Note: the PDK is modified. The flow below ran on ASAP7 with modified .lib files, in which the cells' delays, pin capacitances and power were randomly rescaled. The results are therefore not those of the original ASAP7. The other PDK files (.lef, .gds, wire RC) are unchanged.

## src/rtl/anti_theft_fsm.sv

```systemverilog
// Vehicle anti-theft controller: arm/trigger/alarm sequencing driven by doors,
// ignition and a 1 Hz countdown, with registered LED, siren and state outputs.
module anti_theft_fsm #(
    parameter int T_ARM_DELAY       = 6,
    parameter int T_DRIVER_DELAY    = 8,
    parameter int T_PASSENGER_DELAY = 15,
    parameter int T_ALARM_ON        = 10
) (
    input  logic       clock,
    input  logic       reset,
    input  logic       one_hz_enable,
    input  logic       ignition,
    input  logic       door_driver,
    input  logic       door_pass,
    input  logic       reprogram,
    output logic       status_led,
    output logic       siren,
    output logic [2:0] state
);

    typedef enum logic [2:0] {
        ARMED      = 3'b000,
        TRIGGER    = 3'b001,
        ALARM      = 3'b010,
        DISARMED   = 3'b011,
        WAIT_OPEN  = 3'b100,
        WAIT_CLOSE = 3'b101,
        ARM_DELAY  = 3'b110
    } state_t;

    localparam logic [3:0] LD_ARM   = 4'(T_ARM_DELAY);
    localparam logic [3:0] LD_DRV   = 4'(T_DRIVER_DELAY);
    localparam logic [3:0] LD_PASS  = 4'(T_PASSENGER_DELAY);
    localparam logic [3:0] LD_ALARM = 4'(T_ALARM_ON);

    state_t     state_q, state_d;
    logic [3:0] timer_q, timer_d;
    logic       led_d, siren_d;
    logic       expire;

    // Expiry fires on the tick that would take the timer from 1 to 0.
    assign expire = one_hz_enable && (timer_q == 4'd1);
    assign state  = state_q;

    always_ff @(posedge clock or posedge reset) begin
        if (reset) begin
            state_q    <= ARMED;
            timer_q    <= 4'd0;
            status_led <= 1'b0;
            siren      <= 1'b0;
        end else begin
            state_q    <= state_d;
            timer_q    <= timer_d;
            status_led <= led_d;
            siren      <= siren_d;
        end
    end

    always_comb begin
        state_d = state_q;
        timer_d = (one_hz_enable && timer_q != 4'd0) ? timer_q - 4'd1 : timer_q;

        if (reprogram) begin
            state_d = ARMED;
            timer_d = 4'd0;
        end else begin
            case (state_q)
                ARMED: begin
                    if (door_driver) begin
                        state_d = TRIGGER;
                        timer_d = LD_DRV;
                    end else if (door_pass) begin
                        state_d = TRIGGER;
                        timer_d = LD_PASS;
                    end
                end
                TRIGGER: begin
                    if (ignition) begin
                        state_d = DISARMED;
                        timer_d = 4'd0;
                    end else if (expire) begin
                        // Siren hold time starts counting from alarm entry.
                        state_d = ALARM;
                        timer_d = LD_ALARM;
                    end
                end
                ALARM: begin
                    if (ignition) begin
                        state_d = DISARMED;
                        timer_d = 4'd0;
                    end else if (door_driver || door_pass) begin
                        timer_d = LD_ALARM;
                    end else if (expire) begin
                        state_d = ARMED;
                    end
                end
                DISARMED: begin
                    timer_d = 4'd0;
                    if (!ignition) state_d = WAIT_OPEN;
                end
                WAIT_OPEN: begin
                    if (ignition) begin
                        state_d = DISARMED;
                        timer_d = 4'd0;
                    end else if (door_driver) begin
                        state_d = WAIT_CLOSE;
                    end
                end
                WAIT_CLOSE: begin
                    if (ignition) begin
                        state_d = DISARMED;
                        timer_d = 4'd0;
                    end else if (!door_driver) begin
                        state_d = ARM_DELAY;
                        timer_d = LD_ARM;
                    end
                end
                ARM_DELAY: begin
                    if (ignition) begin
                        state_d = DISARMED;
                        timer_d = 4'd0;
                    end else if (door_driver) begin
                        state_d = WAIT_CLOSE;
                    end else if (expire) begin
                        state_d = ARMED;
                    end
                end
                default: begin
                    state_d = ARMED;
                    timer_d = 4'd0;
                end
            endcase
        end
    end

    // Outputs are computed from the next state so they register with it.
    always_comb begin
        siren_d = (state_d == ALARM);
        case (state_d)
            ARMED:          led_d = (state_q == ARMED) ? (status_led ^ one_hz_enable) : 1'b0;
            TRIGGER, ALARM: led_d = 1'b1;
            default:        led_d = 1'b0;
        endcase
    end

endmodule

```

## config.mk

```make
export PLATFORM = asap7
export DESIGN_NAME = anti_theft_fsm
export DESIGN_NICKNAME = d
export VERILOG_FILES = /design/src/rtl/anti_theft_fsm.sv
export SDC_FILE = /design/constraint.sdc
export NUM_CORES = 1
export LEC_CHECK = 0
export ABC_AREA = 0
export BUFFER_PORTS_ARGS = -buffer_cell BUFx2_ASAP7_75t_R
export CAP_MARGIN = 20
export CELL_PAD_IN_SITES_DETAIL_PLACEMENT = 1
export CELL_PAD_IN_SITES_GLOBAL_PLACEMENT = 2
export CORE_MARGIN = 1
export CORE_UTILIZATION = 36
export CORNER = WC
export CTS_CLUSTER_SIZE = 30
export DETAILED_ROUTE_END_ITERATION = 8
export MAX_ROUTING_LAYER = M5
export PLACE_DENSITY = 0.78
export SETUP_SLACK_MARGIN = 15.0
export SLEW_MARGIN = 15
export SYNTH_ARGS = -nofsm -noshare
export SYNTH_HDL_FRONTEND = slang
export SYNTH_SLANG_ARGS = --single-unit
export WC_NLDM_LIB_FILES = /design/modified/asap7sc7p5t_AO_RVT_SS_nldm_211120.lib /design/modified/asap7sc7p5t_INVBUF_RVT_SS_nldm_220122.lib /design/modified/asap7sc7p5t_OA_RVT_SS_nldm_211120.lib /design/modified/asap7sc7p5t_SIMPLE_RVT_SS_nldm_211120.lib /design/modified/asap7sc7p5t_SEQ_RVT_SS_nldm_220123.lib
```

## constraint.sdc

```tcl
# times in ps, capacitances in fF
create_clock -name clock -period 320 [get_ports clock]
set_input_delay 32 -clock clock [delete_from_list [all_inputs] [get_ports clock]]
set_output_delay 32 -clock clock [all_outputs]
set_load 0.5 [all_outputs]
```

## asap7_excerpts/config.mk

```make
# Excerpt of asap7/config.mk
# A value set with ?= is a default, which the design's own settings replace.
export DONT_USE_CELLS          = *x1p*_ASAP7* *xp*_ASAP7*
export DONT_USE_CELLS          += SDF* ICG*
export MIN_ROUTING_LAYER       ?= M2
export MIN_CLK_ROUTING_LAYER   ?= M4
export MAX_ROUTING_LAYER       ?= M7
```

## asap7_excerpts/tech.lef

```lef
# Excerpt of asap7/lef/asap7_tech_1x_201209.lef
LAYER M2
  TYPE ROUTING ;
  DIRECTION HORIZONTAL ;
  WIDTH 0.018 ;
  PITCH 0.045 0.036 ;
END M2
LAYER M3
  TYPE ROUTING ;
  DIRECTION VERTICAL ;
  PITCH 0.036 ;
  WIDTH 0.018 ;
END M3
LAYER M4
  TYPE ROUTING ;
  DIRECTION HORIZONTAL ;
  PITCH 0.048 ;
  WIDTH 0.024 ;
END M4
LAYER M5
  TYPE ROUTING ;
  DIRECTION VERTICAL ;
  PITCH 0.048 ;
  WIDTH 0.024 ;
END M5
LAYER M6
  TYPE ROUTING ;
  DIRECTION HORIZONTAL ;
  PITCH 0.064 ;
  WIDTH 0.032 ;
END M6
LAYER M7
  TYPE ROUTING ;
  DIRECTION VERTICAL ;
  PITCH 0.064 ;
  WIDTH 0.032 ;
  TYPE ROUTING ;
  DIRECTION VERTICAL ;
END M7
# Excerpt of asap7/lef/asap7sc7p5t_28_R_1x_220121a.lef
SITE asap7sc7p5t
  CLASS CORE ;
  SIZE 0.054 BY 0.270 ;
END asap7sc7p5t
```

## asap7_excerpts/setRC.tcl

```tcl
# Excerpt of asap7/setRC.tcl
# kohm/um and fF/um, for estimates until the routed wires are extracted.
set_layer_rc -layer M2 -resistance 4.62311E-02 -capacitance 1.84542E-01
set_layer_rc -layer M3 -resistance 3.63251E-02 -capacitance 1.53955E-01
set_layer_rc -layer M4 -resistance 2.03083E-02 -capacitance 1.89434E-01
set_layer_rc -layer M5 -resistance 1.93005E-02 -capacitance 1.71593E-01
set_layer_rc -layer M6 -resistance 1.18619E-02 -capacitance 1.76146E-01
set_layer_rc -layer M7 -resistance 1.25311E-02 -capacitance 1.47030E-01
set_wire_rc -signal -resistance 3.23151E-02 -capacitance 1.73323E-01
set_wire_rc -clock -resistance 5.13971E-02 -capacitance 1.44549E-01
```

## asap7_excerpts/modified/cells.lib

```liberty
/* modified .lib: these are not the original PDK's values */
/* Excerpt of the modified library that the flow read. Cells: for some kinds of gate, the type with
   the most instances after synthesis (run 1). It also covers part of the worst setup path after
   synthesis (run 1). Some of that path's arcs have their delay table, with only the index points
   near the path's slews and loads. Of an arc's conditions, only those that set its delay on the
   path are kept. The other tables are samples, cut to their first index points. Units and nominal
   conditions, the same in each file, are given once. Everything else is left out. */
/* /design/modified/asap7sc7p5t_AO_RVT_SS_nldm_211120.lib (modified) */
library (asap7sc7p5t_AO_RVT_SS_nldm_211120) {
  delay_model : table_lookup;
  capacitive_load_unit (1,ff);
  leakage_power_unit : "1pW";
  time_unit : "1ps";
  voltage_unit : "1V";
  nom_voltage : 0.63;
  lu_table_template (delay_template_7x7_x1) {
    variable_1 : input_net_transition;
    variable_2 : total_output_net_capacitance;
  }
  power_lut_template (power_template_7x7_x1) {
    variable_1 : input_transition_time;
    variable_2 : total_output_net_capacitance;
  }
  cell (AO21x1_ASAP7_75t_R) {
    area : 0.08748;
    leakage_power () {
      value : 733.962;
    }
    pin (Y) {
      direction : output;
      function : "(A1 * A2) + (B)";
      timing () {
        related_pin : "B";
        timing_sense : positive_unate;
        timing_type : combinational;
        when : "(!A1 * A2)";
        cell_fall (delay_template_7x7_x1) {
          index_1 ("5, 10");
          index_2 ("0.72, 1.44");
          values ( \
            "20.341, 23.3535", \
            "21.1617, 24.1658" \
          );
        }
      }
      internal_power () {
        related_pin : "B";
        when : "(!A1 * !A2)";
        rise_power (power_template_7x7_x1) {
          index_1 ("5, 10, 20");
          index_2 ("0.72, 1.44, 2.88");
          values ( \
            "0.0809161, 0.0835705, 0.0855991", \
            "0.0785722, 0.0813293, 0.0835496", \
            "0.0742627, 0.0767022, 0.0794646" \
          );
        }
      }
    }
    pin (A1) {
      direction : input;
      capacitance : 0.509361;
      rise_capacitance : 0.509361;
      fall_capacitance : 0.501989;
    }
    pin (A2) {
      direction : input;
      capacitance : 0.522969;
      rise_capacitance : 0.522734;
      fall_capacitance : 0.522969;
    }
    pin (B) {
      direction : input;
      capacitance : 0.52385;
      rise_capacitance : 0.520088;
      fall_capacitance : 0.52385;
    }
  }
}
/* /design/modified/asap7sc7p5t_INVBUF_RVT_SS_nldm_220122.lib (modified) */
library (asap7sc7p5t_INVBUF_RVT_SS_nldm_211120) {
  lu_table_template (delay_template_7x7_x1) {
    variable_1 : input_net_transition;
    variable_2 : total_output_net_capacitance;
  }
  cell (BUFx2_ASAP7_75t_R) {
    area : 0.0729;
    leakage_power () {
      value : 754.36;
    }
    pin (Y) {
      direction : output;
      function : "A";
    }
    pin (A) {
      direction : input;
      capacitance : 0.58754;
      rise_capacitance : 0.58754;
      fall_capacitance : 0.587395;
    }
  }
  cell (BUFx6f_ASAP7_75t_R) {
    area : 0.1458;
    pin (Y) {
      direction : output;
      function : "A";
      timing () {
        related_pin : "A";
        timing_sense : positive_unate;
        timing_type : combinational;
        cell_fall (delay_template_7x7_x1) {
          index_1 ("5, 10, 20, 40");
          index_2 ("2.88, 5.76");
          values ( \
            "18.5134, 21.1851", \
            "20.0068, 22.628", \
            "22.7585, 25.4321", \
            "28.1942, 30.886" \
          );
        }
      }
    }
    pin (A) {
      direction : input;
      capacitance : 1.29832;
      rise_capacitance : 1.29832;
      fall_capacitance : 1.2969;
    }
  }
  cell (INVx1_ASAP7_75t_R) {
    area : 0.04374;
    leakage_power () {
      value : 289.935;
    }
    pin (Y) {
      direction : output;
      function : "!A";
      timing () {
        related_pin : "A";
        timing_sense : negative_unate;
        timing_type : combinational;
        cell_rise (delay_template_7x7_x1) {
          index_1 ("5, 10, 20");
          index_2 ("0.72, 1.44");
          values ( \
            "5.56418, 8.18905", \
            "6.55508, 9.19806", \
            "8.5176, 11.2161" \
          );
        }
      }
    }
    pin (A) {
      direction : input;
      capacitance : 0.729245;
      rise_capacitance : 0.729245;
      fall_capacitance : 0.728421;
    }
  }
}
/* /design/modified/asap7sc7p5t_OA_RVT_SS_nldm_211120.lib (modified) */
library (asap7sc7p5t_OA_RVT_SS_nldm_211120) {
  lu_table_template (delay_template_7x7_x1) {
    variable_1 : input_net_transition;
    variable_2 : total_output_net_capacitance;
  }
  cell (OA211x2_ASAP7_75t_R) {
    area : 0.11664;
    pin (Y) {
      direction : output;
      function : "(A1 * B * C) + (A2 * B * C)";
      timing () {
        related_pin : "A1";
        timing_sense : positive_unate;
        timing_type : combinational;
        cell_fall (delay_template_7x7_x1) {
          index_1 ("5, 10, 20");
          index_2 ("1.44, 2.88, 5.76");
          values ( \
            "28.7621, 32.3579, 38.0827", \
            "29.4793, 33.0808, 38.8064", \
            "30.8134, 34.411, 40.0973" \
          );
        }
      }
    }
    pin (A1) {
      direction : input;
      capacitance : 0.515871;
      rise_capacitance : 0.513062;
      fall_capacitance : 0.515871;
    }
    pin (A2) {
      direction : input;
      capacitance : 0.548799;
      rise_capacitance : 0.548799;
      fall_capacitance : 0.548286;
    }
    pin (B) {
      direction : input;
      capacitance : 0.416034;
      rise_capacitance : 0.416034;
      fall_capacitance : 0.410326;
    }
    pin (C) {
      direction : input;
      capacitance : 0.427678;
      rise_capacitance : 0.427678;
      fall_capacitance : 0.419827;
    }
  }
  cell (OA21x2_ASAP7_75t_R) {
    area : 0.10206;
    leakage_power () {
      value : 1297.75;
    }
    pin (Y) {
      direction : output;
      function : "(A1 * B) + (A2 * B)";
    }
    pin (A1) {
      direction : input;
      capacitance : 0.584826;
      rise_capacitance : 0.579497;
      fall_capacitance : 0.584826;
    }
    pin (A2) {
      direction : input;
      capacitance : 0.618933;
      rise_capacitance : 0.618933;
      fall_capacitance : 0.618045;
    }
    pin (B) {
      direction : input;
      capacitance : 0.606033;
      rise_capacitance : 0.606033;
      fall_capacitance : 0.599124;
    }
  }
}
/* /design/modified/asap7sc7p5t_SIMPLE_RVT_SS_nldm_211120.lib (modified) */
library (asap7sc7p5t_SIMPLE_RVT_SS_nldm_211120) {
  lu_table_template (delay_template_7x7_x1) {
    variable_1 : input_net_transition;
    variable_2 : total_output_net_capacitance;
  }
  power_lut_template (power_template_7x7_x1) {
    variable_1 : input_transition_time;
    variable_2 : total_output_net_capacitance;
  }
  cell (AND3x1_ASAP7_75t_R) {
    area : 0.08748;
    leakage_power () {
      value : 708.666;
    }
    pin (Y) {
      direction : output;
      function : "(A * B * C)";
      timing () {
        related_pin : "A";
        timing_sense : positive_unate;
        timing_type : combinational;
        cell_rise (delay_template_7x7_x1) {
          index_1 ("5, 10");
          index_2 ("0.72, 1.44");
          values ( \
            "30.7448, 36.3378", \
            "31.9054, 37.4653" \
          );
        }
      }
      internal_power () {
        related_pin : "C";
        rise_power (power_template_7x7_x1) {
          index_1 ("5, 10, 20");
          index_2 ("0.72, 1.44, 2.88");
          values ( \
            "0.107425, 0.111417, 0.115522", \
            "0.104862, 0.108765, 0.112866", \
            "0.101291, 0.104947, 0.108959" \
          );
        }
      }
    }
    pin (A) {
      direction : input;
      capacitance : 0.548668;
      rise_capacitance : 0.547046;
      fall_capacitance : 0.548668;
    }
    pin (B) {
      direction : input;
      capacitance : 0.511133;
      rise_capacitance : 0.511133;
      fall_capacitance : 0.501984;
    }
    pin (C) {
      direction : input;
      capacitance : 0.510343;
      rise_capacitance : 0.510343;
      fall_capacitance : 0.499426;
    }
  }
  cell (MAJx2_ASAP7_75t_R) {
    area : 0.13122;
    leakage_power () {
      value : 1130.07;
    }
    pin (Y) {
      direction : output;
      function : "(A * B) + (A * C) + (B * C)";
      timing () {
        related_pin : "A";
        timing_sense : positive_unate;
        timing_type : combinational;
        cell_rise (delay_template_7x7_x1) {
          index_1 ("5, 10, 20");
          index_2 ("1.44, 2.88, 5.76");
          values ( \
            "20.6115, 24.4397, 31.069", \
            "21.603, 25.4205, 32.0579", \
            "23.6811, 27.4903, 34.115" \
          );
        }
      }
    }
    pin (A) {
      direction : input;
      capacitance : 0.60035;
      rise_capacitance : 0.600042;
      fall_capacitance : 0.60035;
    }
    pin (B) {
      direction : input;
      capacitance : 1.12993;
      rise_capacitance : 1.12086;
      fall_capacitance : 1.12993;
    }
    pin (C) {
      direction : input;
      capacitance : 0.953231;
      rise_capacitance : 0.953231;
      fall_capacitance : 0.951387;
    }
  }
  cell (NAND2x1_ASAP7_75t_R) {
    area : 0.08748;
    leakage_power () {
      value : 601.741;
    }
    pin (Y) {
      direction : output;
      function : "(!A) + (!B)";
    }
    pin (A) {
      direction : input;
      capacitance : 0.943397;
      rise_capacitance : 0.943397;
      fall_capacitance : 0.910268;
    }
    pin (B) {
      direction : input;
      capacitance : 0.942933;
      rise_capacitance : 0.942839;
      fall_capacitance : 0.942933;
    }
  }
  cell (NAND3x1_ASAP7_75t_R) {
    area : 0.16038;
    pin (Y) {
      direction : output;
      function : "(!A) + (!B) + (!C)";
      timing () {
        related_pin : "A";
        timing_sense : negative_unate;
        timing_type : combinational;
        cell_fall (delay_template_7x7_x1) {
          index_1 ("40, 80");
          index_2 ("1.44, 2.88");
          values ( \
            "17.4232, 23.3442", \
            "22.14, 30.146" \
          );
        }
      }
    }
    pin (A) {
      direction : input;
      capacitance : 1.22941;
      rise_capacitance : 1.22828;
      fall_capacitance : 1.22941;
    }
    pin (B) {
      direction : input;
      capacitance : 1.19453;
      rise_capacitance : 1.19453;
      fall_capacitance : 1.14981;
    }
    pin (C) {
      direction : input;
      capacitance : 1.14167;
      rise_capacitance : 1.14167;
      fall_capacitance : 1.08818;
    }
  }
  cell (NOR2x1_ASAP7_75t_R) {
    area : 0.08748;
    leakage_power () {
      value : 635.689;
    }
    pin (Y) {
      direction : output;
      function : "(!A * !B)";
      timing () {
        related_pin : "A";
        timing_sense : negative_unate;
        timing_type : combinational;
        cell_rise (delay_template_7x7_x1) {
          index_1 ("5, 10, 20");
          index_2 ("0.72, 1.44");
          values ( \
            "8.36682, 11.1569", \
            "9.34608, 12.1568", \
            "11.0413, 13.8731" \
          );
        }
      }
    }
    pin (A) {
      direction : input;
      capacitance : 0.977813;
      rise_capacitance : 0.949616;
      fall_capacitance : 0.977813;
    }
    pin (B) {
      direction : input;
      capacitance : 0.99388;
      rise_capacitance : 0.99388;
      fall_capacitance : 0.992088;
    }
  }
  cell (OR3x1_ASAP7_75t_R) {
    area : 0.08748;
    leakage_power () {
      value : 564.818;
    }
    pin (Y) {
      direction : output;
      function : "(A) + (B) + (C)";
    }
    pin (A) {
      direction : input;
      capacitance : 0.587622;
      rise_capacitance : 0.587622;
      fall_capacitance : 0.58683;
    }
    pin (B) {
      direction : input;
      capacitance : 0.546666;
      rise_capacitance : 0.539611;
      fall_capacitance : 0.546666;
    }
    pin (C) {
      direction : input;
      capacitance : 0.547224;
      rise_capacitance : 0.537664;
      fall_capacitance : 0.547224;
    }
  }
  cell (OR5x1_ASAP7_75t_R) {
    area : 0.11664;
    pin (Y) {
      direction : output;
      function : "(A) + (B) + (C) + (D) + (E)";
      timing () {
        related_pin : "E";
        timing_sense : positive_unate;
        timing_type : combinational;
        cell_fall (delay_template_7x7_x1) {
          index_1 ("20, 40");
          index_2 ("0.72, 1.44, 2.88");
          values ( \
            "52.3365, 57.3642, 65.2993", \
            "54.5257, 59.5508, 67.5069" \
          );
        }
      }
    }
    pin (A) {
      direction : input;
      capacitance : 0.516872;
      rise_capacitance : 0.516872;
      fall_capacitance : 0.514644;
    }
    pin (B) {
      direction : input;
      capacitance : 0.465171;
      rise_capacitance : 0.458498;
      fall_capacitance : 0.465171;
    }
    pin (C) {
      direction : input;
      capacitance : 0.463518;
      rise_capacitance : 0.454831;
      fall_capacitance : 0.463518;
    }
    pin (D) {
      direction : input;
      capacitance : 0.464887;
      rise_capacitance : 0.454656;
      fall_capacitance : 0.464887;
    }
    pin (E) {
      direction : input;
      capacitance : 0.504687;
      rise_capacitance : 0.493397;
      fall_capacitance : 0.504687;
    }
  }
  cell (TIEHIx1_ASAP7_75t_R) {
    area : 0.04374;
    leakage_power () {
      value : 0.778679;
    }
    pin (H) {
      direction : output;
      function : "1";
    }
  }
  cell (XNOR2x2_ASAP7_75t_R) {
    area : 0.16038;
    leakage_power () {
      value : 1541.58;
    }
    pin (Y) {
      direction : output;
      function : "(A * B) + (!A * !B)";
      timing () {
        related_pin : "A";
        timing_sense : positive_unate;
        timing_type : combinational;
        when : "B";
        cell_rise (delay_template_7x7_x1) {
          index_1 ("5, 10");
          index_2 ("1.44, 2.88");
          values ( \
            "18.0465, 21.377", \
            "18.7954, 22.1271" \
          );
        }
      }
    }
    pin (A) {
      direction : input;
      capacitance : 0.75784;
      rise_capacitance : 0.757157;
      fall_capacitance : 0.75784;
    }
    pin (B) {
      direction : input;
      capacitance : 0.721384;
      rise_capacitance : 0.721384;
      fall_capacitance : 0.649864;
    }
  }
}
/* /design/modified/asap7sc7p5t_SEQ_RVT_SS_nldm_220123.lib (modified) */
library (asap7sc7p5t_SEQ_RVT_SS_nldm_220123) {
  lu_table_template (delay_template_7x7) {
    variable_1 : input_net_transition;
    variable_2 : total_output_net_capacitance;
  }
  power_lut_template (passive_power_template_7x1) {
    variable_1 : input_transition_time;
  }
  cell (DFFASRHQNx1_ASAP7_75t_R) {
    area : 0.37908;
    leakage_power () {
      value : 2482.72;
    }
    pin (QN) {
      direction : output;
      function : "IQN";
      timing () {
        related_pin : "CLK";
        timing_sense : non_unate;
        timing_type : rising_edge;
        cell_rise (delay_template_7x7) {
          index_1 ("5, 10, 20");
          index_2 ("2.88, 5.76");
          values ( \
            "67.9171, 83.5373", \
            "69.214, 84.8337", \
            "71.8235, 87.4433" \
          );
        }
      }
    }
    pin (CLK) {
      direction : input;
      capacitance : 0.525118;
      rise_capacitance : 0.525118;
      fall_capacitance : 0.524409;
      internal_power () {
        when : "(!D * !RESETN * !SETN * !QN)";
        rise_power (passive_power_template_7x1) {
          index_1 ("5, 10");
          values ( \
            "0.178305, 0.176985" \
          );
        }
      }
    }
    pin (D) {
      direction : input;
      capacitance : 0.638651;
      rise_capacitance : 0.638651;
      fall_capacitance : 0.631249;
    }
    pin (RESETN) {
      direction : input;
      capacitance : 0.85187;
      rise_capacitance : 0.85187;
      fall_capacitance : 0.84829;
    }
    pin (SETN) {
      direction : input;
      capacitance : 1.24196;
      rise_capacitance : 1.24196;
      fall_capacitance : 1.24134;
    }
    ff (IQN,IQNN) {
      clear : "!SETN";
      clocked_on : "CLK";
      next_state : "!D";
      preset : "!RESETN";
    }
  }
}
```

# results with the modified .lib
After elaboration in Yosys (flattened, before gate mapping):

Index checks and enable logic that the tools add are counted.

* register bits: 9
* input bits: 7
* word-level logic and storage cells: 53

* $add $sub $neg: 1
* equality and inequality tests: 9
* multiplexer cells: 30
* bitwise logic cells: 1
* reduce and logical (&&, ||, !) cells: 8

Operators by type and width (count)
* $mux W3: 15
* $mux W4: 11
* $pmux W3 S7: 1
* $pmux W4 S5: 1
* $eq A3 B2 Y1 const B: 3
* $eq A3 B3 Y1 const B: 3
* $eq A3 B1 Y1 const B: 2
* $logic_not A3 Y1: 2
* $eq A4 B1 Y1 const B: 1
* $reduce_bool A4 Y1: 1
* $reduce_or A2 Y1: 2
* $sub A4 B1 Y4 const B: 1
* $logic_and A1 B1 Y1: 2
* $pmux W1 S2: 1
* $logic_or A1 B1 Y1: 1
* $mux W1: 1
* $xor A1 B1 Y1: 1

Logic depth before layout (Yosys ltp):

Gate-level depths: netlist (run 1).

* depth in word-level cells: 10
* gate-level depth with buffers: 8

Worst setup path after synthesis (run 1):

Ideal clock, no wire load.

* path type: flip-flop to flip-flop
* start point: register timer_q[2]
* end point: register status_led
* data arrival time: 275.7 ps
* data required time: 311.9 ps
* setup slack: 36.3 ps
* stages on the path, launching flop included: 8
* path buffers: 1
* period minus slack after synthesis: 283.7 ps
* cells stage by stage: DFFASRHQNx1 NAND3x1 OR5x1 OA221x2 OA211x2 BUFx6f AO21x1 OA211x2

* longest elaborated chain between the ends: 10
* elaborated cells on any way between the ends: 16

Ends and longest elaborated chain
* from (decl): RTL line 37 `logic [3:0] timer_q, timer_d;`
* from (signal assigned): RTL line 53 `timer_q <= timer_d;`
* $eq A4 B1 Y1 (*): RTL line 42 `assign expire = one_hz_enable && (timer_q == 4'd1);`
* $logic_and A1 B1 Y1 (*): RTL line 42
* $mux W3: RTL line 93, 124
* $mux W3, on equally long branches: RTL line 122, 91
* $mux W3, on equally long branches: RTL line 119, 88
* $pmux W3 S7 (*): RTL line 67 `case (state_q)`
* $mux W3 (*): RTL line 63 `if (reprogram) begin`
* named net state_d[1]: RTL line 36 `state_t state_q, state_d;`
* $eq A3 B2 Y1 or $eq A3 B1 Y1 (tied branches): RTL line 139 `case (state_d)`
* $reduce_or A2 Y1: RTL line 139
* $pmux W1 S2 (*): RTL line 139
* named net led_d: RTL line 38 `logic led_d, siren_d;`
* to (signal assigned): RTL line 54 `status_led <= led_d;`
* to (decl): RTL line 16 `output logic status_led,`

Mark *: on every way through the listed nets, which the timed path passes. The rest lies on a longest branch.

Worst setup path in the final report (run 1):

* start point: register timer_q[2]
* end point: register siren

* longest elaborated chain between the ends: 8
* elaborated cells on any way between the ends: 12

Ends and longest elaborated chain
* $eq A4 B1 Y1 (*): RTL line 42
* $logic_and A1 B1 Y1 (*): RTL line 42
* $mux W3: RTL line 93, 124
* $mux W3, on equally long branches: RTL line 122, 91
* $mux W3, on equally long branches: RTL line 119, 88
* $pmux W3 S7 (*): RTL line 67
* $mux W3 (*): RTL line 63
* $eq A3 B2 Y1 (*): RTL line 138 `siren_d = (state_d == ALARM);`
* named net siren_d: RTL line 38
* to (signal assigned): RTL line 55 `siren <= siren_d;`
* to (decl): RTL line 17 `output logic siren,`

Marked as above.

Cells and area after synthesis (run 1), for the excerpt's cell types:

Cells by type
* INVx1: count 17, total area 0.744 um2
* AO21x1: count 13, total area 1.137 um2
* AND3x1: count 12, total area 1.050 um2
* DFFASRHQNx1: count 9, total area 3.412 um2
* OA21x2: count 8, total area 0.816 um2
* NAND2x1: count 7, total area 0.612 um2
* OR3x1: count 6, total area 0.525 um2
* OA211x2: count 4, total area 0.467 um2
* NOR2x1: count 3, total area 0.262 um2
* BUFx2: count 3, total area 0.219 um2
* BUFx6f: count 2, total area 0.292 um2
* NAND3x1: count 1, total area 0.160 um2
* XNOR2x2: count 1, total area 0.160 um2
* MAJx2: count 1, total area 0.131 um2
* OR5x1: count 1, total area 0.117 um2
* TIEHIx1: count 1, total area 0.044 um2
* types not in the excerpt (13): count 24, total area 2.697 um2
* total: count 113, total area 12.845 um2

Cell delays on the worst setup path before layout (run 1):

Ideal clock, no wire load.

* path type: flip-flop to flip-flop
* launch clock arrival: 0.0 ps

Arcs
* DFFASRHQNx1: pins CLK -> QN, transitions rise -> rise, input transition 0.0 ps, fanout 5, load capacitance 3.75 fF, cell delay 71.3 ps
* NAND3x1: pins A -> Y, transitions rise -> fall, input transition 51.7 ps, fanout 3, load capacitance 1.57 fF, cell delay 19.4 ps
* OR5x1: pins E -> Y, transitions fall -> fall, input transition 23.7 ps, fanout 2, load capacitance 1.45 fF, cell delay 57.9 ps
* OA221x2: pins B2 -> Y, transitions fall -> fall, input transition 24.5 ps, fanout 1, load capacitance 0.52 fF, cell delay 29.5 ps
* OA211x2: pins A1 -> Y, transitions fall -> fall, input transition 9.9 ps, fanout 1, load capacitance 1.30 fF, cell delay 29.1 ps
* BUFx6f: pins A -> Y, transitions fall -> fall, input transition 14.0 ps, fanout 4, load capacitance 2.60 fF, cell delay 20.9 ps
* AO21x1: pins B -> Y, transitions fall -> fall, input transition 9.3 ps, fanout 1, load capacitance 0.55 fF, cell delay 20.3 ps
* OA211x2: pins A2 -> Y, transitions fall -> fall, input transition 9.0 ps, fanout 1, load capacitance 0.63 fF, cell delay 27.3 ps

* data arrival time: 275.7 ps
* data required time: 311.9 ps
* setup slack: 36.3 ps

# results with the modified .lib
==> results of run 1 <==
==> Yosys cell counts, drive strengths merged, types with 4 or more instances <==
| cell | count |
|---|---|
| AND2 | 4 |
| AND3 | 12 |
| AO21 | 13 |
| BUF | 7 |
| DFFASRHQN | 9 |
| INV | 18 |
| NAND2 | 7 |
| OA21 | 8 |
| OA211 | 4 |
| OR3 | 6 |
==> sequential cells by signal (all words and copies together), names as in the netlist <==
name        count
siren           1
state           3
status_led      1
timer_q         4
==> worst min-delay path by stage <==
stage	endpoint	slack (ps)	cells past startpoint	startpoint
after floorplan	siren	32	1	reset
after global placement	timer_q[3]	57	2	reset
after detailed placement	timer_q[0]	57	2	reset
after CTS	status_led	5	2	reset
after global routing	status_led	4	2	reset
final	status_led	5	2	reset
==> layer usage <==
layer	global-route usage (%)	share of wire, %	vias up
M2	13.6	39	598
M1	-	-	426
M6	-	0	0
M5	1.36	3.1	0
M3	13.6	53	35
M4	1.50	4.8	9
M7	-	0	-
==> cells by family (layout without fill, tap and decap cells) <==
kind of cell,after synthesis,count (layout),synth area share (%)
flip-flops,9,9,26.6
buffers and inverters,25,39,11.9
AND/OR/NAND/NOR,42,42,30.4
other,1,9,0.341
AO/OA/AOI/OAI,33,33,27.2
XOR/XNOR,2,2,2.50
adder cells (fa/ha/maj),1,1,1.02
==> what timing repair did <==
action,CTS,global route
setup buffers,0,1
endpoints found under the setup margin,0,1
gates resized for setup,0,1
==> stage by stage <==
step | instances | hold WS (ps)
2_1_floorplan | 121 | 32.4
3_3_place_gp | 172 | 56.6
3_5_place_dp | 172 | 57.5
4_1_cts | 176 | 4.75
5_1_grt | 177 | 3.59
6_report | 177 | 4.54
==> power by group <==
group / switching, mW / internal (mW)
registers: 0.0116 / 0.0273
logic: 0.0594 / 0.0759
clock network: 0.00961 / 0.0106
total: 0.0806 / 0.114
==> final cells by class <==
class	instances	area, sq um
inverter	18	0.846
multi-input combinational	78	7.87
timing repair buffer	17	1.31
fill	257	18.3
tie	9	0.394
sequential	9	3.41
tap	42	1.22
clock buffer	4	0.292
==> out/summary.txt, run 1 <==
Pin count of the biggest net entering global routing -> 18
Cell area after layout -> 15.4 sq um
Die outline height -> 7.97 um
First-pass iteration count of the detailed router -> 2
Arrival time of the worst setup path -> 321 ps
Commonest non-fill, non-tap cell in the layout -> BUFx2
Fraction of synthesized cell area taken by the top area cell type -> 26.6%
Setup repair after global routing missed its margin -> no
Routed len/inst -> 1.66 um
Final setup violating endpoints -> 0
Die X -> 7.97 um
Number of different library cells in the post-synthesis netlist -> 29
M4 wire length -> 14 um
Final-report hold violation count -> 0
Power density over the cells -> 12700 mW/mm^2
H-tree depth -> 1
Count of cells along the worst register-to-register path -> 6
Combined buffer and inverter count along the critical path -> 0
Final period demand of the worst path -> 297 ps
WL M2 -> 114 um
GPL Wtd Cong -> 0.499
Slew margin rel. -> 68.8%
Top cells by area in the synthesized netlist -> DFFASRHQNx1 27%, AO21x1 8.9%, AND3x1 8.2%, OA21x2 6.4%, INVx1 5.8%
Worst r2r src -> timer_q[2]
Avg Synthesized Cell Area -> 0.114 sq um
Via density -> 6.03
Final setup skew -> 3.76 ps
Total negative slack -> 0 ps
Most frequent cells in the layout -> 20 x BUFx2, 17 x INVx1, 13 x AO21x1, 12 x AND3x1
Post-Route Utilization -> 45.6%
Max Buffers Root-to-Sink -> 2
Detailed Place HPWL -> 236 um
Post-layout worst setup margin -> 22.9 ps
CP Depth -> 6
Share of flip-flops with an asynchronous set or reset after synthesis -> 100%
Overflow left after global routing -> 0
Outcome -> finished, final reports clean
Number of global-route vias before repair -> 1041
All-Layer GR Usage -> 8.13%
Slew at the pin closest to its max-slew limit -> 100 ps
Number of buffers inserted by hold repair at cts -> 0
Classification of the worst-slack hold path -> input port to asynchronous set/reset pin
Floorplan row count -> 21
Leakage dissipation -> 73.5 nW
Leading area contributor after synthesis -> DFFASRHQNx1
Capture point of the critical path -> siren
Library cell appearing most often on the critical path -> AO21x1
Total number of nets in the final design -> 143
Fraction of layout cells with a size suffix above 1 -> 34.1%
Worst setup EP type -> flip-flop
Global-route wire length before repair -> 480 um
Routed wl M3 -> 155 um
Clock Latency Late Sink -> 45 ps
Worst supply voltage drop on vdd -> 3.42 mV
Clock buffer count from CTS -> 3
Largest delay contributor family on the critical path -> simple AND/OR/NAND/NOR gates
Area overhead of the layout relative to synthesis -> 19.5%
Reg-to-reg critical path endpoint -> siren
Setup slack at placement -> 22.7 ps
Initial Util -> 38.1%
Critical path startpoint -> timer_q[2]
Fmax -> 3.37 GHz
Critical path data required time -> 344 ps
Sequence of cells on the critical path -> AND2x2, AND4x2, AO21x1, AO21x1, AO21x1, AND3x1
Boundary Pins -> 12
Number of max-cap violations -> 0
Number of buffer cells added on primary ports -> 11
Peak per-stage delay on the critical path -> 78 ps
PnR Total Power -> 194 uW
Post-route DRC violation count -> 0
CTS Sinks -> 9
Cell Area, Placed -> 15.0 sq um
Top FF cell, synth -> DFFASRHQNx1
Minimum setup slack among reg-to-reg paths -> 23 ps
CTS tree -> built
Remaining number of nets flagged by the antenna check after routing -> 0
Post-Syn Area -> 12.8 sq um
Synthesis warning total -> 1
Cells after Synth -> 113
Crit-path max FO -> 5
Vias post-DR -> 1068
Clock-pin slew of the registers on the worst-case setup and hold paths -> 23 ps
Library cell contributing the largest single delay on the critical path -> DFFASRHQNx1
CORE AREA -> 33.7 sq um
Portion of the post-synthesis area used by sequential elements -> 26.6%
Full die area -> 63.6 sq um
CTS root buf -> BUFx2
Routed Wire Length -> 294 um
Flop and latch count out of synthesis -> 9
Starting DRC count in detailed routing -> 28
Sort of element at the start of the critical path -> flip-flop
Class of the most critical setup path -> flip-flop to flip-flop
Period Utilization, post-route -> 92.9%
Final slew viol count -> 0
Diodes inserted -> 0
(Power assumes the default switching activity.)
==> run 2, diff against run 1 <==
--- a/config.mk
+++ b/config.mk
@@ -18,7 +18,6 @@
 export MAX_ROUTING_LAYER = M5
 export PLACE_DENSITY = 0.78
 export SETUP_SLACK_MARGIN = 15.0
-export SLEW_MARGIN = 15
 export SYNTH_ARGS = -nofsm -noshare
 export SYNTH_HDL_FRONTEND = slang
 export SYNTH_SLANG_ARGS = --single-unit
==> constraint.sdc (replaced) <==
# times in ps, capacitances in fF
create_clock -name clock -period 320 [get_ports clock]
set_input_delay 16 -clock clock [delete_from_list [all_inputs] [get_ports clock]]
set_output_delay 16 -clock clock [all_outputs]
set_load 0.5 [all_outputs]
# results with the modified .lib
==> run 2 against run 1 <==
- non-clock buffer count increased by 2
- critical path depth unchanged
- sequential share of layout area decreased by 0.21 points
- register-to-register slack about the same
- via count increased by 1.5%
- total power increased by 0.15%
- core utilization increased by 0.43 points
- largest power group unchanged
- largest cell class unchanged
- critical endpoint unchanged
- critical path type unchanged
==> out/summary.txt, run 2 (synthesis gave the netlist of run 1 again) <==
Outcome -> finished, final reports clean
Max Buffers Root-to-Sink -> 2
Slew margin rel. -> 68.7%
CTS tree -> built
Arrival time of the worst setup path -> 321 ps
Layout filler cell count -> 258
Global-route wire length before repair -> 485 um
Clock buffer count from CTS -> 3
Total number of nets in the final design -> 145
H-tree depth -> 1
Setup repair after global routing missed its margin -> no
Crit-path max FO -> 5
Final setup violating endpoints -> 0
Routed len/inst -> 1.64 um
Slew at the pin closest to its max-slew limit -> 100 ps
Sort of element at the start of the critical path -> flip-flop
Area used by sequential logic in the layout -> 3.41 sq um
Minimum setup slack among reg-to-reg paths -> 23 ps
Boundary Pins -> 12
Remaining number of nets flagged by the antenna check after routing -> 0
HP Start -> door_pass
Worst supply voltage drop on vdd -> 3.42 mV
Clock Latency Late Sink -> 45 ps
Final period demand of the worst path -> 297 ps
Via density -> 6.06
Clock-pin slew of the registers on the worst-case setup and hold paths -> 22 ps
Worst setup EP type -> flip-flop
CTS Sinks -> 9
GRT M3 Usage -> 13.8%
Detailed Place HPWL -> 236 um
Power density over the cells -> 12600 mW/mm^2
Overflow left after global routing -> 0
Setup slack at placement -> 22.7 ps
Commonest non-fill, non-tap cell in the layout -> BUFx2
GPL Wtd Cong -> 0.499
First-pass iteration count of the detailed router -> 3
Class of the most critical setup path -> flip-flop to flip-flop
Starting DRC count in detailed routing -> 23
Area used by multi-input combinational logic -> 7.87 sq um
Sequence of cells on the critical path -> AND2x2, AND4x2, AO21x1, AO21x1, AO21x1, AND3x1
Top reg by flops -> timer_q
Critical path data required time -> 344 ps
Floorplan row count -> 21
Library cell appearing most often on the critical path -> AO21x1
Number of max-cap violations -> 0
Fmax -> 3.37 GHz
Hold worst-path end -> timer_q[0]
Area overhead of the layout relative to synthesis -> 20.7%
All-Layer GR Usage -> 8.19%
Diodes inserted -> 0
Routed Wire Length -> 293 um
Post-layout worst setup margin -> 23.4 ps
Peak per-stage delay on the critical path -> 78 ps
M4 usage -> 1.43%
Final slew viol count -> 0
Final-report hold violation count -> 0
Number of buffer cells added on primary ports -> 11
Initial Util -> 38.1%
CORE AREA -> 33.7 sq um
Library cell contributing the largest single delay on the critical path -> DFFASRHQNx1
Die outline height -> 7.97 um
Classification of the worst-slack hold path -> input port to flip-flop
Fraction of layout cells with a size suffix above 1 -> 35.0%
Full die area -> 63.6 sq um
Total negative slack -> 0 ps
CTS root buf -> BUFx2
Final setup skew -> 3.76 ps
Count of cells along the worst register-to-register path -> 6
Vias post-DR -> 1084
GR M2 Demand/Resource -> 13.6%
Reg-to-reg critical path endpoint -> siren
Most frequent cells in the layout -> 22 x BUFx2, 17 x INVx1, 13 x AO21x1, 12 x AND3x1
Peak-usage layer in the global routing report -> M3
Leakage dissipation -> 74.3 nW
Worst r2r src -> timer_q[2]
Period Utilization, post-route -> 92.7%
Die X -> 7.97 um
Pin count of the biggest net entering global routing -> 18
Flip-flop count of the largest register, all copies and words added -> 4
Number of global-route vias before repair -> 1059
Post-route DRC violation count -> 0
Hold depth -> 2
run 2: how the worst max path moves through the flow:
stage	from	end	slack (ps)	cells past startpoint
2_1_floorplan	timer_q[2]	status_led	36	7
3_3_place_gp	timer_q[2]	siren	27	6
3_5_place_dp	timer_q[2]	siren	23	6
4_1_cts	timer_q[2]	siren	21	6
5_1_grt	timer_q[2]	siren	16	6
6_report	timer_q[2]	siren	23	6
run 2: report_power, final:
part	internal, mW	switching, mW	leakage, nW
logic	0.0762	0.0594	61.3
clock network	0.0106	0.00961	1.51
registers	0.0273	0.0116	11.5
total	0.114	0.0806	74.3
run 2: per-stage QoR:
| step | utilization (%) | instances | hold WS (ps) | instance area [sq um] | total power [mW] |
|---|---|---|---|---|---|
| finish | 46.0 | 179 | 5.20 | 15.5 | 0.195 |
| global route | 46.0 | 179 | 3.87 | 15.5 | 0.203 |
| CTS | 45.8 | 178 | 4.76 | 15.4 | 0.195 |
| detailed placement | 44.5 | 172 | 41.5 | 15.0 | 0.174 |
| global placement | 44.5 | 172 | 40.6 | 15.0 | 0.173 |
| floorplan | - | 121 | 16.4 | 13.2 | 0.158 |
run 2: metal layers:
metal | vias to the layer above | wire (um)
M1 | 430 | -
M4 | 9 | 14
M2 | 602 | 113
M6 | 0 | 0
M3 | 43 | 155
M5 | 0 | 9
M7 | - | 0
run 2: worst max-delay path, delay by kind of cell (launching register included):
family	cells	cell delay (ps)
AO/OA/AOI/OAI	3	62
AND/OR/NAND/NOR	3	136
flip-flops	1	78
run 2: layout make-up:
cell class                      instances  area share, %
Inverter                               18           5.46
Tap cell                               42           7.90
Timing Repair Buffer                   19           9.41
Sequential cell                         9           22.0
Tie cell                                9           2.54
Clock buffer                            4           1.88
Multi-Input combinational cell         78           50.8
run 2: repair_timing:
action	CTS	global route
endpoints found under the hold margin	10	0
endpoints found under the setup margin	0	1
hold buffers	2	0
setup buffers	0	1
gates resized for setup	0	1
==> run 3, diff against run 2 <==
--- a/config.mk
+++ b/config.mk
@@ -15,7 +15,6 @@
 export CORNER = WC
 export CTS_CLUSTER_SIZE = 30
 export DETAILED_ROUTE_END_ITERATION = 8
-export MAX_ROUTING_LAYER = M5
 export PLACE_DENSITY = 0.78
 export SETUP_SLACK_MARGIN = 15.0
 export SYNTH_ARGS = -nofsm -noshare
# results with the modified .lib
==> run 3 against run 2 <==
- setup slack gained 0.58 ps
- hold slack improved by 0.18 ps
- non-clock buffer count down 1
- die area did not move
- via count increased by 0.65%
- global-route usage fell by 2.1 points
- sequential power hardly changed
- highest routed layer unchanged
- largest cell class unchanged
- register-to-register slack is essentially flat
==> out/summary.txt, run 3 (synthesis gave the netlist of run 1 again) <==
Setup repair after global routing missed its margin -> no
Classification of the worst-slack hold path -> input port to flip-flop
Setup slack at placement -> 23.5 ps
Number of buffer cells added on primary ports -> 11
Boundary Pins -> 12
Diodes inserted -> 0
Overflow left after global routing -> 0
Class of the most critical setup path -> flip-flop to flip-flop
First-pass iteration count of the detailed router -> 2
All-Layer GR Usage -> 6.08%
Combined buffer and inverter count along the critical path -> 0
Share of power burned in the clock network -> 10.4%
Worst supply voltage drop on vdd -> 3.00 mV
PnR Total Power -> 192 uW
Internal portion of total power -> 114 uW
Total negative slack -> 0 ps
Via density -> 6.13
Vias post-DR -> 1091
Share of power burned in registers -> 20.1%
Sequence of cells on the critical path -> AND2x2, AND4x2, AO21x1, AO21x1, AO21x1, AND3x1
Library cell contributing the largest single delay on the critical path -> DFFASRHQNx1
Max Buffers Root-to-Sink -> 2
Library cell appearing most often on the critical path -> AO21x1
Routed Wire Length -> 281 um
Clock Latency Late Sink -> 45 ps
Final slew viol count -> 0
Number of max-cap violations -> 0
Slew margin rel. -> 69.3%
Final-report hold violation count -> 0
Total number of nets in the final design -> 144
Leakage dissipation -> 73.7 nW
Switch share -> 40.9%
Worst setup EP type -> flip-flop
Fraction of layout cells with a size suffix above 1 -> 34.6%
Sw power -> 78.8 uW
Number of global-route vias before repair -> 1098
Post-Route Utilization -> 45.8%
Remaining number of nets flagged by the antenna check after routing -> 0
Flip-flop count of the largest register, all copies and words added -> 4
Die outline height -> 7.97 um
Die X -> 7.97 um
Final period demand of the worst path -> 296 ps
Area overhead of the layout relative to synthesis -> 20.1%
Global-route wire length before repair -> 478 um
Arrival time of the worst setup path -> 320 ps
Full die area -> 63.6 sq um
Post-route DRC violation count -> 0
Clock buffer count from CTS -> 3
CTS root buf -> BUFx2
Top reg by flops -> timer_q
CORE AREA -> 33.7 sq um
Largest delay contributor family on the critical path -> simple AND/OR/NAND/NOR gates
Routed len/inst -> 1.58 um
Pin count of the biggest net entering global routing -> 18
GPL Wtd Cong -> 0.458
Power density over the cells -> 12500 mW/mm^2
Crit-path max FO -> 5
Final setup violating endpoints -> 0
Post-route worst hold slack -> 5.38 ps
Starting DRC count in detailed routing -> 31
Commonest non-fill, non-tap cell in the layout -> BUFx2
CTS Sinks -> 9
Most frequent cells in the layout -> 21 x BUFx2, 17 x INVx1, 13 x AO21x1, 12 x AND3x1
Detailed Place HPWL -> 225 um
Peak per-stage delay on the critical path -> 79 ps
Outcome -> finished, final reports clean
Sort of element at the start of the critical path -> flip-flop
CTS tree -> built
Power share of the combinational group -> 69.5%
Slew at the pin closest to its max-slew limit -> 98.2 ps
H-tree depth -> 1
Initial Util -> 38.1%
Final setup skew -> 3.50 ps
Critical path data required time -> 344 ps
Clock-pin slew of the registers on the worst-case setup and hold paths -> 22 ps
Period Utilization, post-route -> 92.5%
Fmax -> 3.38 GHz
Floorplan row count -> 21
Post-layout worst setup margin -> 24.0 ps
run 3: layer usage:
| metal | GRT usage [%] | wire length [um] | share of wire (%) |
|---|---|---|---|
| M7 | 0 | 0 | 0 |
| M6 | 0 | 0 | 0 |
| M5 | 1.51 | 11 | 3.9 |
| M4 | 1.57 | 13 | 4.6 |
| M3 | 13.5 | 148 | 53 |
| M2 | 12.9 | 108 | 38 |
run 3: cell type report:
| type | count | area (sq um) |
|---|---|---|
| Fill cell | 256 | 18.3 |
| Timing Repair Buffer | 18 | 1.39 |
| Tie cell | 9 | 0.394 |
| Multi-Input combinational cell | 78 | 7.87 |
| Clock buffer | 4 | 0.292 |
| Inverter | 18 | 0.846 |
| Tap cell | 42 | 1.22 |
| Sequential cell | 9 | 3.41 |
run 3: power groups by stage:
stage | clock network [mW] | registers (mW) | logic [mW]
6_report | 0.0200 | 0.0387 | 0.134
5_1_grt | 0.0217 | 0.0395 | 0.141
4_1_cts | 0.0206 | 0.0389 | 0.135
3_5_place_dp | 0 | 0.0393 | 0.134
3_3_place_gp | 0 | 0.0390 | 0.134
2_1_floorplan | 0 | 0.0346 | 0.123
run 3: path summary, 6_finish.rpt:
path | start | endpoint | slack [ps] | cells past startpoint
worst max-delay path | timer_q[2] | siren | 24 | 6
worst min-delay path | door_pass | timer_q[0] | 5 | 2
worst max register to register | timer_q[2] | siren | 24 | 6
worst min register to register | timer_q[3] | timer_q[3] | 100 | 3
max in group asynchronous | reset | timer_q[2] | 290 | 3
min in group asynchronous | reset | status_led | 10 | 3
run 3: metrics by stage:
stage               cells  cell area [sq um]
floorplan             121               13.2
global placement      172               15.0
detailed placement    172               15.0
CTS                   178               15.4
global route          178               15.4
finish                178               15.4
run 3: timing repair:
| item | 4_1_cts | 5_1_grt |
|---|---|---|
| hold buffers | 2 | 0 |
| setup buffers | 0 | 0 |
| gates resized for setup | 0 | 1 |
| endpoints found under the hold margin | 10 | 0 |
| setup endpoints to repair | 0 | 1 |
